==> config.mk <==
export PLATFORM = ihp-sg13g2
export DESIGN_NAME = ysyx_24120013_exu_mc_flat
export DESIGN_NICKNAME = d
export VERILOG_FILES = /design/src/rtl/ysyx_24120013_exu_mc_pkg.sv /design/src/rtl/ysyx_24120013_exu_mc_if.sv /design/src/rtl/ysyx_24120013_exu_mc_mul.sv /design/src/rtl/ysyx_24120013_exu_mc.sv /design/src/flat_wrapper.sv
export SDC_FILE = /design/constraint.sdc
export NUM_CORES = 1
export LEC_CHECK = 0
export BUFFER_PORTS_ARGS = -buffer_cell sg13g2_buf_2
export CAP_MARGIN = 5
export CELL_PAD_IN_SITES_DETAIL_PLACEMENT = 0
export CELL_PAD_IN_SITES_GLOBAL_PLACEMENT = 1
export CORE_MARGIN = 22
export CORE_UTILIZATION = 52
export DETAILED_ROUTE_END_ITERATION = 8
export PLACE_DENSITY_LB_ADDON = 0.25
export SLEW_MARGIN = 15
export SYNTH_ARGS = -nofsm -noshare
export SYNTH_HDL_FRONTEND = slang
export SYNTH_SLANG_ARGS = --single-unit
==> constraint.sdc <==
create_clock -name clk -period 6.7 [get_ports clk]
set_input_delay 0.335 -clock clk [delete_from_list [all_inputs] [get_ports clk]]
set_output_delay 0.335 -clock clk [all_outputs]
set_load 0.01 [all_outputs]
==> src/rtl/ysyx_24120013_exu_mc_pkg.sv <==
// ysyx_24120013_exu_pkg: op codes, illegal-op range and FSM states for the multi-cycle EXU
// Contents: op_e (4-bit op enum), OP_ILLEGAL_MIN, state_e (IDLE/MUL/DONE), op_legal()
package ysyx_24120013_exu_pkg;
    typedef enum logic [3:0] {
        OP_ADD   = 4'd0,
        OP_SUB   = 4'd1,
        OP_AND   = 4'd2,
        OP_OR    = 4'd3,
        OP_XOR   = 4'd4,
        OP_SLL   = 4'd5,
        OP_SRL   = 4'd6,
        OP_SRA   = 4'd7,
        OP_SLT   = 4'd8,
        OP_SLTU  = 4'd9,
        OP_PASSB = 4'd10,
        OP_MUL   = 4'd11
    } op_e;
    // codes from here up to 15 are illegal
    localparam logic [3:0] OP_ILLEGAL_MIN = 4'd12;
    typedef enum logic [1:0] {
        IDLE,
        MUL,
        DONE
    } state_e;
    function automatic logic op_legal(input logic [3:0] op);
        return op < OP_ILLEGAL_MIN;
    endfunction
endpackage

==> src/rtl/ysyx_24120013_exu_mc_if.sv <==
// ysyx_24120013_exu_mc_if: IDU-to-EXU request channel and EXU-to-writeback result channel
// master: drives in_valid/op/use_imm/src1/src2/imm/rd/out_ready, observes in_ready/out_*/busy
// slave : the execute unit side
interface ysyx_24120013_exu_mc_if #(
    parameter int ADDR_WIDTH = 5,
    parameter int DATA_WIDTH = 32
);
    logic                  in_valid;
    logic                  in_ready;
    logic [3:0]            op;
    logic                  use_imm;
    logic [DATA_WIDTH-1:0] src1;
    logic [DATA_WIDTH-1:0] src2;
    logic [DATA_WIDTH-1:0] imm;
    logic [ADDR_WIDTH-1:0] rd;
    logic                  out_valid;
    logic                  out_ready;
    logic                  out_wen;
    logic [ADDR_WIDTH-1:0] out_waddr;
    logic [DATA_WIDTH-1:0] out_wdata;
    logic                  busy;
    modport master (
        output in_valid, op, use_imm, src1, src2, imm, rd, out_ready,
        input  in_ready, out_valid, out_wen, out_waddr, out_wdata, busy
    );
    modport slave (
        input  in_valid, op, use_imm, src1, src2, imm, rd, out_ready,
        output in_ready, out_valid, out_wen, out_waddr, out_wdata, busy
    );
endinterface

==> src/rtl/ysyx_24120013_exu_mc_mul.sv <==
// ysyx_24120013_exu_mul: radix-2 shift-add multiplier, low DATA_WIDTH bits of a*b
// Ports: clk, rst (async, active-high), start (load a/b), a, b,
//        done (pulse on the final iteration), product (valid while done is high)
module ysyx_24120013_exu_mul #(
    parameter int DATA_WIDTH = 32
) (
    input  logic                  clk,
    input  logic                  rst,
    input  logic                  start,
    input  logic [DATA_WIDTH-1:0] a,
    input  logic [DATA_WIDTH-1:0] b,
    output logic                  done,
    output logic [DATA_WIDTH-1:0] product
);
    localparam int CW = $clog2(DATA_WIDTH);
    logic                  run;
    logic [CW-1:0]         cnt;
    logic [DATA_WIDTH-1:0] acc;
    logic [DATA_WIDTH-1:0] mcand;
    logic [DATA_WIDTH-1:0] mplier;
    // product is the accumulator after the current iteration, so the caller
    // can capture the final value on the same edge that done is seen
    assign product = acc + (mplier[0] ? mcand : '0);
    assign done    = run && cnt == CW'(DATA_WIDTH - 1);
    always_ff @(posedge clk or posedge rst) begin
        if (rst) begin
            run    <= 1'b0;
            cnt    <= '0;
            acc    <= '0;
            mcand  <= '0;
            mplier <= '0;
        end else if (start) begin
            run    <= 1'b1;
            cnt    <= '0;
            acc    <= '0;
            mcand  <= a;
            mplier <= b;
        end else if (run) begin
            run    <= !done;
            cnt    <= cnt + 1'b1;
            acc    <= product;
            mcand  <= mcand << 1;
            mplier <= mplier >> 1;
        end
    end
endmodule

==> src/rtl/ysyx_24120013_exu_mc.sv <==
// ysyx_24120013_exu_mc: multi-cycle execute unit (single-cycle ALU + iterative MUL)
// Ports: clk, rst (async, active-high), bus (slave modport): request channel
//        in_valid/in_ready/op/use_imm/src1/src2/imm/rd, result channel
//        out_valid/out_ready/out_wen/out_waddr/out_wdata, busy during MUL iteration
module ysyx_24120013_exu_mc
    import ysyx_24120013_exu_pkg::*;
#(
    parameter int ADDR_WIDTH = 5,
    parameter int DATA_WIDTH = 32
) (
    input logic clk,
    input logic rst,
    ysyx_24120013_exu_mc_if.slave bus
);
    localparam int SHAMT_W = $clog2(DATA_WIDTH);
    state_e                state;
    logic [DATA_WIDTH-1:0] opb;
    logic [DATA_WIDTH-1:0] alu;
    logic [DATA_WIDTH-1:0] product;
    logic [SHAMT_W-1:0]    sh;
    logic                  accept;
    logic                  is_mul;
    logic                  wen;
    logic                  mul_done;
    assign opb          = bus.use_imm ? bus.imm : bus.src2;
    assign sh           = opb[SHAMT_W-1:0];
    // DONE accepts only when the held result is consumed on the same edge
    assign bus.in_ready = state == IDLE || (state == DONE && bus.out_ready);
    assign accept       = bus.in_valid && bus.in_ready;
    assign is_mul       = bus.op == OP_MUL;
    assign wen          = op_legal(bus.op) && bus.rd != '0;
    always_comb begin
        alu = '0;
        case (bus.op)
            OP_ADD:   alu = bus.src1 + opb;
            OP_SUB:   alu = bus.src1 - opb;
            OP_AND:   alu = bus.src1 & opb;
            OP_OR:    alu = bus.src1 | opb;
            OP_XOR:   alu = bus.src1 ^ opb;
            OP_SLL:   alu = bus.src1 << sh;
            OP_SRL:   alu = bus.src1 >> sh;
            OP_SRA:   alu = $signed(bus.src1) >>> sh;
            OP_SLT:   alu = DATA_WIDTH'($signed(bus.src1) < $signed(opb));
            OP_SLTU:  alu = DATA_WIDTH'(bus.src1 < opb);
            OP_PASSB: alu = opb;
            default:  alu = '0;
        endcase
    end
    ysyx_24120013_exu_mul #(.DATA_WIDTH(DATA_WIDTH)) u_mul (
        .clk     (clk),
        .rst     (rst),
        .start   (accept && is_mul),
        .a       (bus.src1),
        .b       (opb),
        .done    (mul_done),
        .product (product)
    );
    // out_waddr carries rd through the MUL iteration; it decides out_wen at the end
    always_ff @(posedge clk or posedge rst) begin
        if (rst) begin
            state         <= IDLE;
            bus.busy      <= 1'b0;
            bus.out_valid <= 1'b0;
            bus.out_wen   <= 1'b0;
            bus.out_waddr <= '0;
            bus.out_wdata <= '0;
        end else if (accept) begin
            state         <= is_mul ? MUL : DONE;
            bus.busy      <= is_mul;
            bus.out_valid <= !is_mul;
            bus.out_wen   <= !is_mul && wen;
            bus.out_waddr <= bus.rd;
            bus.out_wdata <= (!is_mul && wen) ? alu : '0;
        end else if (state == MUL && mul_done) begin
            state         <= DONE;
            bus.busy      <= 1'b0;
            bus.out_valid <= 1'b1;
            bus.out_wen   <= bus.out_waddr != '0;
            bus.out_wdata <= bus.out_waddr != '0 ? product : '0;
        end else if (state == DONE && bus.out_ready) begin
            state         <= IDLE;
            bus.out_valid <= 1'b0;
            bus.out_wen   <= 1'b0;
        end
    end
endmodule
==> src/flat_wrapper.sv <==
// flat-port wrapper written by rule: the top's interface ports become plain ports
module ysyx_24120013_exu_mc_flat import ysyx_24120013_exu_pkg::*;
#(
    parameter int ADDR_WIDTH = 5,
    parameter int DATA_WIDTH = 32
)
  (clk, rst, bus_in_valid, bus_op, bus_use_imm, bus_src1, bus_src2, bus_imm, bus_rd, bus_out_ready, bus_in_ready, bus_out_valid, bus_out_wen, bus_out_waddr, bus_out_wdata, bus_busy);
  ysyx_24120013_exu_mc_if #(.ADDR_WIDTH(ADDR_WIDTH), .DATA_WIDTH(DATA_WIDTH)) bus_i ();
  input logic clk;
  input logic rst;
  input wire logic [$bits(bus_i.in_valid)-1:0] bus_in_valid;
  input wire logic [$bits(bus_i.op)-1:0] bus_op;
  input wire logic [$bits(bus_i.use_imm)-1:0] bus_use_imm;
  input wire logic [$bits(bus_i.src1)-1:0] bus_src1;
  input wire logic [$bits(bus_i.src2)-1:0] bus_src2;
  input wire logic [$bits(bus_i.imm)-1:0] bus_imm;
  input wire logic [$bits(bus_i.rd)-1:0] bus_rd;
  input wire logic [$bits(bus_i.out_ready)-1:0] bus_out_ready;
  output wire logic [$bits(bus_i.in_ready)-1:0] bus_in_ready;
  output wire logic [$bits(bus_i.out_valid)-1:0] bus_out_valid;
  output wire logic [$bits(bus_i.out_wen)-1:0] bus_out_wen;
  output wire logic [$bits(bus_i.out_waddr)-1:0] bus_out_waddr;
  output wire logic [$bits(bus_i.out_wdata)-1:0] bus_out_wdata;
  output wire logic [$bits(bus_i.busy)-1:0] bus_busy;
  assign bus_i.in_valid = bus_in_valid;
  assign bus_i.op = bus_op;
  assign bus_i.use_imm = bus_use_imm;
  assign bus_i.src1 = bus_src1;
  assign bus_i.src2 = bus_src2;
  assign bus_i.imm = bus_imm;
  assign bus_i.rd = bus_rd;
  assign bus_i.out_ready = bus_out_ready;
  assign bus_in_ready = bus_i.in_ready;
  assign bus_out_valid = bus_i.out_valid;
  assign bus_out_wen = bus_i.out_wen;
  assign bus_out_waddr = bus_i.out_waddr;
  assign bus_out_wdata = bus_i.out_wdata;
  assign bus_busy = bus_i.busy;
  ysyx_24120013_exu_mc #(.ADDR_WIDTH(ADDR_WIDTH), .DATA_WIDTH(DATA_WIDTH)) u_core (.clk(clk), .rst(rst), .bus(bus_i));
endmodule
* Word level (Yosys, flattened, before mapping) *
Index checks and enable logic that the tools add are counted.

storage, ports and cells
  output and inout bits = 41
  logic and storage cells = 83
  bits in registers = 144
  input bits = 110

cells by class
  multiplexer cells = 28
  shift operators = 3
  equal/unequal tests = 14
  add/sub/neg operators = 4
  $lt $le $gt $ge = 3
  reduce and logical (&&, ||, !) cells = 17
  bitwise operators = 3

operator list
  kind                 number
  $mux 32              12
  $pmux 32 s11         1
  $add 32x32->32       2
  $lt 32x32->1         2
  $and 32x32->32       1
  $or 32x32->32        1
  $shl 32x5->32        1
  $shr 32x5->32        1
  $sshr 32x5->32       1
  $sub 32x32->32       1
  $xor 32x32->32       1
  $eq 4x3->1 const B   4
  $eq 4x4->1 const B   4
  $mux 5               2
  $reduce_bool 5->1    2
  $mux 1               9
  $eq 4x2->1 const B   2
  $mux 2               4
  $logic_and 1x1->1    7
  $add 5x1->5 const B  1
  $eq 5x5->1 const B   1
  $eq 4x1->1 const B   1
  $logic_not 4->1      1
  $lt 4x4->1 const B   1
  other kinds (7)      9

* Logic depth before layout (Yosys ltp) *
Gate-level depths: netlist of the first run.

  depth after elaboration = 6
  depth in mapped cells = 25
  depth with buffers taken out = 17

* Cells and area by module *
From an unflattened synthesis of the first run, not the netlist that was laid out.

unflattened totals
  cells, all modules = 2,797
  area total of the unflattened synthesis = 32,730.3 sq um

modules (own cells, without submodules)
  module                 cells an instance  area an instance (sq um)  seq. area each (sq um)  times used
  ysyx_24120013_exu_mc   1,726              18,595.3                  2,008.5                 1
  ysyx_24120013_exu_mul  1,071              14,135.0                  4,996.9                 1

* Least setup slack after synthesis of the first run *
Ideal clock, no wire load.

  path kind = input -> register
  start point = input bus_use_imm
  end point = register, netlist name u_core.bus.out_wdata[29]
  data arrival time = 2.722 ns
  library setup time = 0.128 ns
  path buffers = 8
  data required time = 6.572 ns
  stages on the path = 25
  setup slack = 3.851 ns
  path through = buf_8 > mux2_2 > buf_8 > and2_2 > a21oi_2 > buf_4 > a221oi_1 > buf_2 > nor4_1 > or4_1 > buf_4 > nand3b_1 > nand4_1 > buf_2 > a21oi_2 > o21ai_1 > buf_4 > a221oi_1 > or4_1 > a22oi_1 > buf_4 > o21ai_1 > a21oi_2 > xnor2_1 > o21ai_1

on the way
  word-level cells in the longest chain between the ends = 5
  elaborated cells on any way between the ends = 12
  those cells by class = add/sub: 2; shift: 3; mux: 4; bitwise: 3

ends and longest elaborated chain
  what                                    line                        source
  start: declaration                      flat_wrapper.sv:13          input wire logic [$bits(bus_i.use_imm)-1:0] bus_use_imm;
  $mux 32 (*)                             ysyx_24120013_exu_mc.sv:25  assign opb = bus.use_imm ? bus.imm : bus.src2;
  $sub 32x32->32 (tied with other cells)  ysyx_24120013_exu_mc.sv:36  OP_SUB: alu = bus.src1 - opb;
  $pmux 32 s11 (*)                        ysyx_24120013_exu_mc.sv:34  case (bus.op)
  $mux 32 (*)                             ysyx_24120013_exu_mc.sv:73  bus.out_wdata <= (!is_mul && wen) ? alu : '0;
  $mux 32 (*)                             ysyx_24120013_exu_mc.sv:67  end else if (accept) begin

Every way passes the cells marked *; elsewhere a longest branch is shown, timed or not.
A chain may end at the register's enable or synchronous reset.

* Worst setup path after layout of the first run *
  start point = input bus_use_imm
  end point = register, netlist name u_core.bus.out_wdata[29]

on the way
  word-level cells in the longest chain between the ends = 5
  elaborated cells on any way between the ends = 12
  those cells by class = add/sub: 2; shift: 3; mux: 4; bitwise: 3

ends and longest elaborated chain
  what                                    line
  $mux 32 (*)                             ysyx_24120013_exu_mc.sv:25
  $sub 32x32->32 (tied with other cells)  ysyx_24120013_exu_mc.sv:36
  $pmux 32 s11 (*)                        ysyx_24120013_exu_mc.sv:34
  $mux 32 (*)                             ysyx_24120013_exu_mc.sv:73
  $mux 32 (*)                             ysyx_24120013_exu_mc.sv:67

Marked as above.

==> results of run 1 <==
worst max-delay path, delay by kind of cell:
family | cells | cell delay, ns
xor gates and xnor gates | 1 | 0.11
and+or+nand+nor | 7 | 1.11
muxes | 1 | 0.21
buffers and inverters | 3 | 0.44
AOI/OAI and AO/OA | 8 | 1.43
cell type report:
type                    instances  area share, %
clock inverters                15          0.246
flip-flops and latches        143           21.1
clock buffers                  49           4.52
multi-input cells            2050           62.8
repair buffers                415           9.88
inverters                      93           1.52
metal layers:
metal,up-vias,GRT usage [%],routed length [microns]
Metal1,9337,-,-
Metal2,9015,33.0,42100
Metal3,960,22.0,40200
Metal4,21,1.27,7470
Metal5,-,0,179
state kept, by name (all words and copies together) (netlist names):
register              flops
u_core.bus.out_wdata     32
u_core.u_mul.mcand       32
u_core.u_mul.acc         32
u_core.u_mul.cnt          5
u_core.u_mul.run          1
u_core.u_mul.mplier      32
u_core.state              2
u_core.bus.out_waddr      5
u_core.bus.out_wen        1
u_core.bus.busy           1
kinds of logic after synthesis:
group	synth area share (%)
and+or+nand+nor	24.6
xor gates and xnor gates	6.38
DFF	22.5
buffers and inverters	10.6
AOI/OAI and AO/OA	25.2
muxes	10.7
per-stage QoR:
stage | instance area, sq um | setup WS [ns]
2_1_floorplan | 31200 | 3.72
3_3_place_gp | 31700 | 3.19
3_5_place_dp | 31700 | 3.01
4_1_cts | 33200 | 3.42
5_1_grt | 33200 | 3.14
6_report | 33200 | 3.30
synthesized netlist by cell type (all sizes together), types with 9 or more instances:
master,number
nor4,9
or3,9
or2,27
o21ai,354
buf,336
nand2b,35
nand4,21
a221oi,64
dfrbpq,143
nand3,55
xnor2,89
nand3b,10
a21oi,242
a21o,42
and2,50
xor2,48
and3,12
mux2,178
a22oi,86
nor3,43
nor2,330
inv,93
nor2b,35
nand2,300
path summary, 6_finish.rpt:
kind | startpoint | end | slack, ns | cells past startpoint
max | bus_use_imm | u_core.bus.out_wdata[29] | 3.30 | 20
min | bus_rd[0] | u_core.bus.out_waddr[0] | 0.14 | 3
max reg2reg | u_core.u_mul.mplier[0] | u_core.u_mul.acc[29] | 3.38 | 18
min reg2reg | u_core.bus.out_wdata[17] | u_core.bus.out_wdata[17] | 0.28 | 2
max in group asynchronous | rst | u_core.u_mul.mplier[9] | 5.11 | 7
min in group asynchronous | rst | u_core.u_mul.acc[31] | 0.31 | 2
power by group through the flow:
stage | registers, mW | clock network (mW) | logic, mW
finish | 1.91 | 1.04 | 1.93
global route | 1.94 | 1.08 | 2.12
CTS | 1.91 | 1.04 | 1.90
detailed placement | 1.92 | 0 | 1.88
global placement | 1.91 | 0 | 1.85
floorplan | 1.79 | 0 | 1.52
==> impl_metrics.csv, run 1 <==
group,metric,value,unit
run_status,status,"finished with violations",
run_status,violations,"max-fanout violations",
cts,hold_buffers,0,
cells_and_area,final_cells,2765,
floorplanning,dieArea,83400,sq um
floorplanning,initial_utilization,52.7,%
route,vias_per_cell,6.99,
floorplanning,io_pins,151,
cells_and_area,fillCellCount,3527,
pwr,internal-power,3.19,mW
cells_and_area,seqCellArea,7010,sq um
timing,drv_fanout,1,
cts,ctsResizeCount,0,
route,drt_iter0_markers,1849,
pwr,ir_worst_vdd,3.89,mV
worst_setup_path,end_kind,"flop",
worst_setup_path,required,6.94,ns
timing,fmaxAchievable,294,MHz
synth,synthFlopType,"dfrbpq_1",
synth,yosys_warnings,1,
floorplanning,die-height,289,microns
cts,path_clk_slew,0.02,ns
timing,fin_crit_sh,50.7,%
floorplanning,tap_cells,0,
floorplanning,die_w,289,microns
cells_and_area,syn2layout_area_growth,6.69,%
pwr,p_leak,1760,nW
global_route,grt_pass1_wl,133000,microns
timing,whs,0.137,ns
pwr,power_frac_clock,21.3,%
timing,clock_skew,0.00827,ns
synth,synth_top_area_cell,"dfrbpq_1",
route,dr.pass1.iters,5,
global_route,grt_pass1_vias,18500,
cts,postCtsSetupRepairBufs,0,
timing,slew_headroom,65.4,%
global_route,grt_max_degree,17,
global_route,grt.total_usage,13.8,%
placement,placedCellCount,2701,
synth,syn_area_per_cell,11.9,sq um
worst_setup_path,crit_chain,"buf_2 -> buf_1 -> mux2_1 -> buf_1 -> nand2b_1 -> nand3_1 -> o21ai_1 -> nor4_1 -> or4_1 -> nand3b_1 -> nand4_1 -> a21oi_2 -> o21ai_1 -> a221oi_1 -> or4_1 -> a22oi_1 -> o21ai_1 -> a21oi_2 -> xnor2_1 -> o21ai_1",
global_route,antenna_found_initial,0,
synth,synth.ff_latch_count,143,
global_route,gr-total-overflow,0,
cts,clock_path_buffers,3,
cells_and_area,drive_above_1_share,7.78,%
pwr,p_sw_share,34.5,%
cells_and_area,multiInputGateArea,20900,sq um
cells_and_area,n_antenna_cell,0,
timing,hold_viol_final,0,
synth,yosys.area.top_type_share,22.5,%
floorplanning,coreArea,59100,sq um
synth,ys_seq_area_share,22.5,%
cells_and_area,final_common_cell,"o21ai_1",
worst_setup_path,cpPeakStageDelay,0.29,ns
synth,synth_area_leaders,"dfrbpq_1 22%, mux2_1 10%, o21ai_1 10%",
cts,cts_max_level,5,
cells_and_area,post-route-util,56.2,%
cts,clk_latency,0.38,ns
timing,tightest_slew,0.868,ns
cts,cts_buffers,49,
synth,ys_types,36,
worst_hold_path,hp-class,"input port to flop",
pwr,total_power,4.88,mW
worst_setup_path,crit_arrival,3.64,ns
cts,cts_tree,"built",
flow_run,max_cap_viol_count,0,
route,ant_nets,0,
placement,place_hpwl,75100,microns
timing,period_needed,3.40,ns
cts,cts.sinks,143,
worst_setup_path,cp_slowest_cell,"nand4_1",
timing,finalSetupTns,0,ns
synth,syn_nets,2732,
timing,setup_viol,0,
cells_and_area,layout.nets,2862,
worst_setup_path,cp-start-kind,"input port",
pwr,power.density,147,nW/um^2
cells_and_area,final_cell_mix,"354 x o21ai_1, 330 x nor2_1, 300 x nand2_1, 265 x buf_1, 233 x a21oi_1",
pwr,p_seq_share,39.2,%
route,vias,19300,
synth,syn_area,31200,sq um
timing,rsz0062_at_grt,"false",
route,route.detailed.drc,0,
pwr,p_comb_share,39.5,%
cts,cts_root_buffer,"buf_8",
worst_setup_path,cp_max_fo,8,
floorplanning,rows,64,
route,wl,89900,microns
synth,syn_inst,2622,
placement,gp_congestion,0.621,
route,post_drt_wl_per_cell,32.5,microns
timing,drv_slew,0,
pwr,switchingPower,1.68,mW
worst_setup_path,cp_common_cell,"o21ai_1",
placement,io_buffers,150,
worst_setup_path,path_class,"input port to flop",
Power figures use the tool's default switching activity.
==> run 2, diff against run 1 <==
--- a/config.mk
+++ b/config.mk
@@ -10,7 +10,7 @@
 export CELL_PAD_IN_SITES_DETAIL_PLACEMENT = 0
 export CELL_PAD_IN_SITES_GLOBAL_PLACEMENT = 1
 export CORE_MARGIN = 22
-export CORE_UTILIZATION = 52
+export CORE_UTILIZATION = 43
 export DETAILED_ROUTE_END_ITERATION = 8
 export PLACE_DENSITY_LB_ADDON = 0.25
 export SLEW_MARGIN = 15
==> constraint.sdc (replaced) <==
create_clock -name clk -period 2.8 [get_ports clk]
set_input_delay 0.14 -clock clk [delete_from_list [all_inputs] [get_ports clk]]
set_output_delay 0.14 -clock clk [all_outputs]
set_load 0.01 [all_outputs]
==> run 2 against run 1 <==
The flow finishes with violations (max-fanout violations, negative setup slack). Critical path type is now flop to flop. Worst setup slack got worse by 3.3 ns. Power up 150%. Sequential power grew 140%. Critical endpoint is now u_core.u_mul.acc[29]. Critical path depth is 4 higher. Hold slack got worse by 0.089 ns. Non-clock buffer count is 282 higher. Count of clock-buffer cells in the layout did not move. Largest cell class unchanged. Via count rose by 5.0%.
==> impl_metrics.csv, run 2 (synthesis gave the netlist of run 1 again) <==
group,metric,value,unit
timing,period_needed,2.82,ns
placement,io_buffers,150,
global_route,grt_max_degree,17,
global_route,grt.total_usage,12.3,%
global_route,gr-total-overflow,0,
worst_setup_path,path_class,"flop to flop",
pwr,ir_worst_vdd,12.0,mV
cells_and_area,final_cells,3047,
worst_hold_path,hold_depth,4,
route,post_drt_wl_per_cell,31.3,microns
timing,drv_slew,0,
pwr,p_comb_share,41.9,%
floorplanning,die_w,313,microns
route,routed-wl-metal4,6370,microns
route,wl_metal2,46400,microns
worst_setup_path,cp_slowest_cell,"a221oi_1",
worst_setup_path,worstReg2RegStart,"u_core.u_mul.mplier[0]",
run_status,violations,"max-fanout violations, negative setup slack",
global_route,antenna_found_initial,0,
route,vias_per_cell,6.66,
cts,cts.sinks,143,
timing,fmaxAchievable,354,MHz
floorplanning,io_pins,151,
worst_setup_path,cpPeakStageDelay,0.25,ns
worst_setup_path,required,3.06,ns
pwr,switchingPower,4.16,mW
global_route,grt_pass1_wl,140000,microns
route,ant_nets,0,
worst_setup_path,crit_start,"u_core.u_mul.mplier[0]",
worst_hold_path,min_from,"bus_in_valid",
worst_setup_path,cp.depth,24,
route,vias,20300,
placement,placedCellCount,2934,
timing,tightest_slew,0.522,ns
pwr,power.density,338,nW/um^2
route,wl,95500,microns
worst_hold_path,hp-class,"input port to flop",
cts,cts_root_buffer,"buf_8",
timing,drv_fanout,1,
flow_run,max_cap_viol_count,0,
pwr,p_sw_share,34.4,%
worst_setup_path,crit_arrival,3.08,ns
cells_and_area,n_antenna_cell,0,
run_status,status,"finished with violations",
pwr,internal-power,7.93,mW
cells_and_area,syn2layout_area_growth,14.7,%
timing,slew_headroom,79.2,%
worst_setup_path,end_kind,"flop",
floorplanning,dieArea,98100,sq um
floorplanning,coreArea,72100,sq um
cells_and_area,drive_above_1_share,9.26,%
worst_setup_path,cpLargestDelayFamily,"simple AND/OR/NAND/NOR gates",
timing,rsz0062_at_grt,"true",
placement,gp_congestion,0.550,
cts,path_clk_slew,0.03,ns
timing,finalSetupTns,-0.0895,ns
worst_setup_path,reg2reg_depth,24,
floorplanning,initial_utilization,43.2,%
route,route.detailed.drc,0,
worst_setup_path,cp_num_buf_inv,7,
route,dr_wl_metal3,42600,microns
timing,clock_skew,0.00893,ns
cts,cts_tree,"built",
timing,setup_viol,7,
cells_and_area,final_cell_mix,"488 x buf_1, 354 x o21ai_1, 330 x nor2_1, 297 x nand2_1, 225 x a21oi_1",
placement,pre_cts_slack,-0.157,ns
timing,fin_crit_sh,101,%
timing,fin_ws,-0.0231,ns
cells_and_area,layout.nets,3144,
global_route,grt_pass1_vias,19400,
cts,cts_buffers,49,
route,dr.pass1.iters,5,
worst_setup_path,crit_chain,"buf_8 -> buf_16 -> nand2_1 -> xnor2_1 -> nand4_1 -> nor4_1 -> o21ai_1 -> buf_4 -> nand4_1 -> buf_2 -> nand4_1 -> buf_4 -> a22oi_1 -> nor4_2 -> a221oi_1 -> buf_1 -> a21oi_1 -> o21ai_1 -> nand2b_1 -> xnor2_1 -> buf_2 -> nor2b_2 -> xnor2_1 -> nor2_1",
pwr,p_seq_share,37.6,%
cells_and_area,final_common_cell,"buf_1",
timing,hold_viol_final,0,
cts,clk_latency,0.38,ns
floorplanning,rows,71,
floorplanning,tap_cells,0,
cts,cts_max_level,5,
route,drt_iter0_markers,1503,
placement,place_hpwl,79400,microns
worst_setup_path,cp_max_fo,8,
worst_setup_path,cp-start-kind,"flop",
pwr,power_frac_clock,20.5,%
cts,clock_path_buffers,3,
pwr,p_leak,2420,nW
floorplanning,die-height,313,microns
[run 2: changes by cell type in the layout (fill, tap and decap cells not counted), sizes merged]
cell	delta
dlygate4sd3	+6
buf	+276
[run 2: power by group through the flow]
stage / logic, mW / registers [mW] / clock network, mW
floorplan: 3.63 / 4.28 / 0
global placement: 4.79 / 4.54 / 0
detailed placement: 4.86 / 4.56 / 0
CTS: 4.91 / 4.54 / 2.49
global route: 5.57 / 4.63 / 2.60
finish: 5.07 / 4.55 / 2.47
[run 2: worst reg2reg max path, delay by kind of cell (launching register included)]
| kind | cells | stage delay [ns] |
|---|---|---|
| flip-flops | 1 | 0.18 |
| AND/OR/NAND/NOR | 9 | 0.84 |
| buffers and inverters | 7 | 0.73 |
| AO/OA/AOI/OAI | 5 | 0.61 |
| XOR/XNOR | 3 | 0.33 |
[run 2: metal layers]
layer   global-route usage, %  part of all wire, %
Metal2                   30.1                   49
Metal5                      0                 0.13
Metal4                  0.775                  6.7
Metal3                   19.7                   45
[run 2: layout make-up]
class | instances | area (sq um)
sequential | 143 | 7010
clock buffer | 49 | 1500
multi-input combinational | 2050 | 20900
timing repair buffer | 697 | 5720
fill | 4580 | 36400
inverter | 93 | 506
clock inverter | 15 | 81.6
[run 2: per-stage QoR]
| stage | power (mW) | cell area, sq um | utilization, % | hold WS [ns] |
|---|---|---|---|---|
| after CTS | 11.9 | 35400 | 49.0 | 0.0240 |
| after floorplan | 7.91 | 31200 | - | 0.236 |
| after global routing | 12.8 | 35700 | 49.5 | 0.0293 |
| after detailed placement | 9.41 | 33700 | 46.7 | 0.276 |
| final | 12.1 | 35700 | 49.5 | 0.0479 |
| after global placement | 9.33 | 33700 | 46.7 | 0.276 |
[run 2: timing repair]
action | CTS | global route
setup buffers | 3 | 41
pin swaps | 8 | 22
setup endpoints to repair | 3 | 11
gates resized for setup | 0 | 18
hold endpoints to repair | 6 | 0
hold buffers | 6 | 0
[run 2: final timing paths]
kind,endpoint,slack [ns]
setup / recovery,u_core.u_mul.acc[29],-0.02
hold / removal,u_core.state[1],0.05
setup reg to reg,u_core.u_mul.acc[29],-0.02
hold reg to reg,u_core.bus.out_wdata[10],0.28
max in group asynchronous,u_core.bus.out_wdata[6],1.82
min in group asynchronous,u_core.bus.out_wdata[20],0.27
==> run 3, diff against run 2 <==
--- a/config.mk
+++ b/config.mk
@@ -10,7 +10,8 @@
 export CELL_PAD_IN_SITES_DETAIL_PLACEMENT = 0
 export CELL_PAD_IN_SITES_GLOBAL_PLACEMENT = 1
 export CORE_MARGIN = 22
-export CORE_UTILIZATION = 43
+export CORE_UTILIZATION = 48
+export CTS_CLUSTER_SIZE = 8
 export DETAILED_ROUTE_END_ITERATION = 8
 export PLACE_DENSITY_LB_ADDON = 0.25
 export SLEW_MARGIN = 15
==> constraint.sdc (replaced) <==
create_clock -name clk -period 3 [get_ports clk]
set_input_delay 0.3 -clock clk [delete_from_list [all_inputs] [get_ports clk]]
set_output_delay 0.3 -clock clk [all_outputs]
set_load 0.01 [all_outputs]
==> run 3 against run 2 <==
The flow finishes with violations (max-fanout violations). Final cell count fell by 3.3%. Hold slack improved by 0.046 ns. Sequential share of layout area rose by 0.57 points. Non-clock buffer count fell by 102. Combinational power fell by 10%. Critical endpoint is now u_core.bus.out_wdata[30]. Count of clock-buffer cells in the layout did not move. Critical path type unchanged. Critical path depth fell by 3. Sequential cell count did not move. Design area fell by 2.7%. Largest power group unchanged.
==> impl_metrics.csv, run 3 (synthesis gave the netlist of run 1 again) <==
group,metric,value,unit
global_route,grt_max_degree,17,
global_route,grt.total_usage,13.0,%
cells_and_area,final_cell_mix,"418 x buf_1, 354 x o21ai_1, 330 x nor2_1, 299 x nand2_1, 226 x a21oi_1",
route,post_drt_wl_per_cell,31.0,microns
pwr,p_sw_share,34.3,%
run_status,status,"finished with violations",
pwr,p_comb_share,40.9,%
worst_hold_path,hold_depth,3,
cts,cts_buffers,49,
route,routed-wl-metal4,6860,microns
worst_setup_path,crit_arrival,3.18,ns
route,drt_iter0_markers,1435,
pwr,power.density,319,nW/um^2
cells_and_area,n_antenna_cell,0,
timing,whs,0.0942,ns
cells_and_area,fin_area,34800,sq um
timing,tightest_slew,0.823,ns
cts,cts_max_level,5,
route,dr.pass1.iters,5,
placement,gp_congestion,0.576,
route,wl_metal2,44000,microns
worst_setup_path,worstReg2RegStart,"u_core.u_mul.mplier[0]",
cells_and_area,drive_above_1_share,8.69,%
timing,period_needed,2.93,ns
floorplanning,die_w,299,microns
timing,clock_skew,0.00572,ns
pwr,ir_worst_vdd,14.9,mV
cts,cts_tree,"built",
worst_setup_path,required,3.24,ns
route,vias_per_cell,6.78,
pwr,p_leak,2010,nW
worst_setup_path,cp_max_fo,4,
flow_run,max_cap_viol_count,0,
route,wl,91400,microns
global_route,grt_pass1_vias,19000,
pwr,power_frac_clock,20.8,%
placement,postPlaceCellArea,33000,sq um
route,ant_nets,0,
cells_and_area,layout.nets,3042,
pwr,p_seq_share,38.3,%
global_route,antenna_found_initial,0,
worst_setup_path,reg2reg_depth,21,
timing,drv_fanout,1,
timing,hold_viol_final,0,
placement,io_buffers,150,
worst_setup_path,path_class,"flop to flop",
route,dr_wl_metal3,40300,microns
worst_setup_path,crit_start,"u_core.u_mul.mplier[0]",
route,vias,20000,
pwr,internal-power,7.29,mW
floorplanning,tap_cells,0,
timing,slew_headroom,67.2,%
floorplanning,coreArea,64400,sq um
cts,cts_root_buffer,"buf_8",
worst_setup_path,end_kind,"flop",
global_route,gr-total-overflow,0,
cts,clk_latency,0.38,ns
floorplanning,io_pins,151,
timing,fmaxAchievable,341,MHz
worst_hold_path,hp-class,"input port to flop",
floorplanning,dieArea,89300,sq um
worst_hold_path,min_from,"bus_rd[0]",
cts,hold_buffers,0,
cts,clock_path_buffers,3,
cells_and_area,final_common_cell,"buf_1",
timing,setup_viol,0,
cells_and_area,post-route-util,54.0,%
route,route.detailed.drc,0,
floorplanning,initial_utilization,48.4,%
pwr,switchingPower,3.81,mW
cts,cts.sinks,143,
worst_setup_path,cp-start-kind,"flop",
timing,rsz0062_at_grt,"true",
cts,path_clk_slew,0.03,ns
cells_and_area,syn2layout_area_growth,11.6,%
run_status,violations,"max-fanout violations",
placement,place_hpwl,76700,microns
global_route,grt_pass1_wl,135000,microns
floorplanning,rows,67,
timing,drv_slew,0,
floorplanning,die-height,299,microns
timing,fin_crit_sh,97.8,%
run 3: cell count changes in the layout (fill, tap and decap cells not counted), moves of 2 or more:
cell	before	now
nand2_2	3	1
buf_8	44	38
buf_4	7	5
dfrbpq_1	142	139
dfrbpq_2	1	4
buf_2	184	167
nand2_1	297	299
dlygate4sd3_1	6	0
buf_1	488	418
run 3: critical path, cell delays in order, from the launching register on:
cell      delay [ns]
dfrbpq_2        0.22
buf_8           0.09
nand2_1         0.07
a22oi_1         0.11
and4_1          0.23
and4_1          0.20
o21ai_1         0.07
buf_4           0.10
nand4_1         0.05
buf_2           0.09
buf_1           0.08
a221oi_1        0.07
o21ai_1         0.20
nand3_1         0.12
a221oi_1        0.20
a21oi_2         0.07
a22oi_1         0.12
nor3_2          0.07
a221oi_1        0.18
mux2_1          0.22
xor2_1          0.14
o21ai_1         0.12
run 3: path summary, 6_finish.rpt:
path	slack (ns)	end
min in group asynchronous	0.37	u_core.u_mul.cnt[3]
worst min register to register	0.28	u_core.bus.out_wdata[9]
max in group asynchronous	1.88	u_core.bus.out_wdata[8]
worst min-delay path	0.09	u_core.bus.out_waddr[0]
worst max-delay path	0.07	u_core.bus.out_wdata[30]
worst max register to register	0.07	u_core.bus.out_wdata[30]
run 3: area by class of cell:
class | count | area (sq um)
Sequential cell | 143 | 7010
Clock inverter | 15 | 81.6
Timing Repair Buffer | 595 | 4740
Fill cell | 3905 | 29700
Inverter | 93 | 506
Clock buffer | 49 | 1500
Multi-Input combinational cell | 2050 | 20900
run 3: timing repair:
item	4_1_cts	5_1_grt
gates resized for setup	0	18
setup buffers	0	11
endpoints found under the setup margin	0	10
run 3: routing by layer:
metal	vias to the layer above	track usage, %	share of wire [%]
Metal1	9702	-	-
Metal2	9268	31.8	48
Metal3	967	20.7	44
Metal4	21	0.784	7.5
Metal5	-	0	0.18
run 3: power by group through the flow:
| stage | Sequential [mW] | Combinational, mW | Clock (mW) |
|---|---|---|---|
| 6_report | 4.26 | 4.54 | 2.31 |
| 5_1_grt | 4.33 | 4.97 | 2.41 |
| 4_1_cts | 4.25 | 4.41 | 2.31 |
| 3_5_place_dp | 4.26 | 4.37 | 0 |
| 3_3_place_gp | 4.24 | 4.31 | 0 |
| 2_1_floorplan | 3.99 | 3.39 | 0 |
run 3: stage by stage:
stage               instances  setup WS (ns)  power (mW)  TNS (ns)
finish                   2945         0.0655        11.1         0
global route             2945         -0.104        11.7    -0.367
CTS                      2935        0.00423        11.0         0
detailed placement       2871        -0.0541        8.64    -0.251
global placement         2871        0.00289        8.54         0
floorplan                2622         0.0528        7.38         0
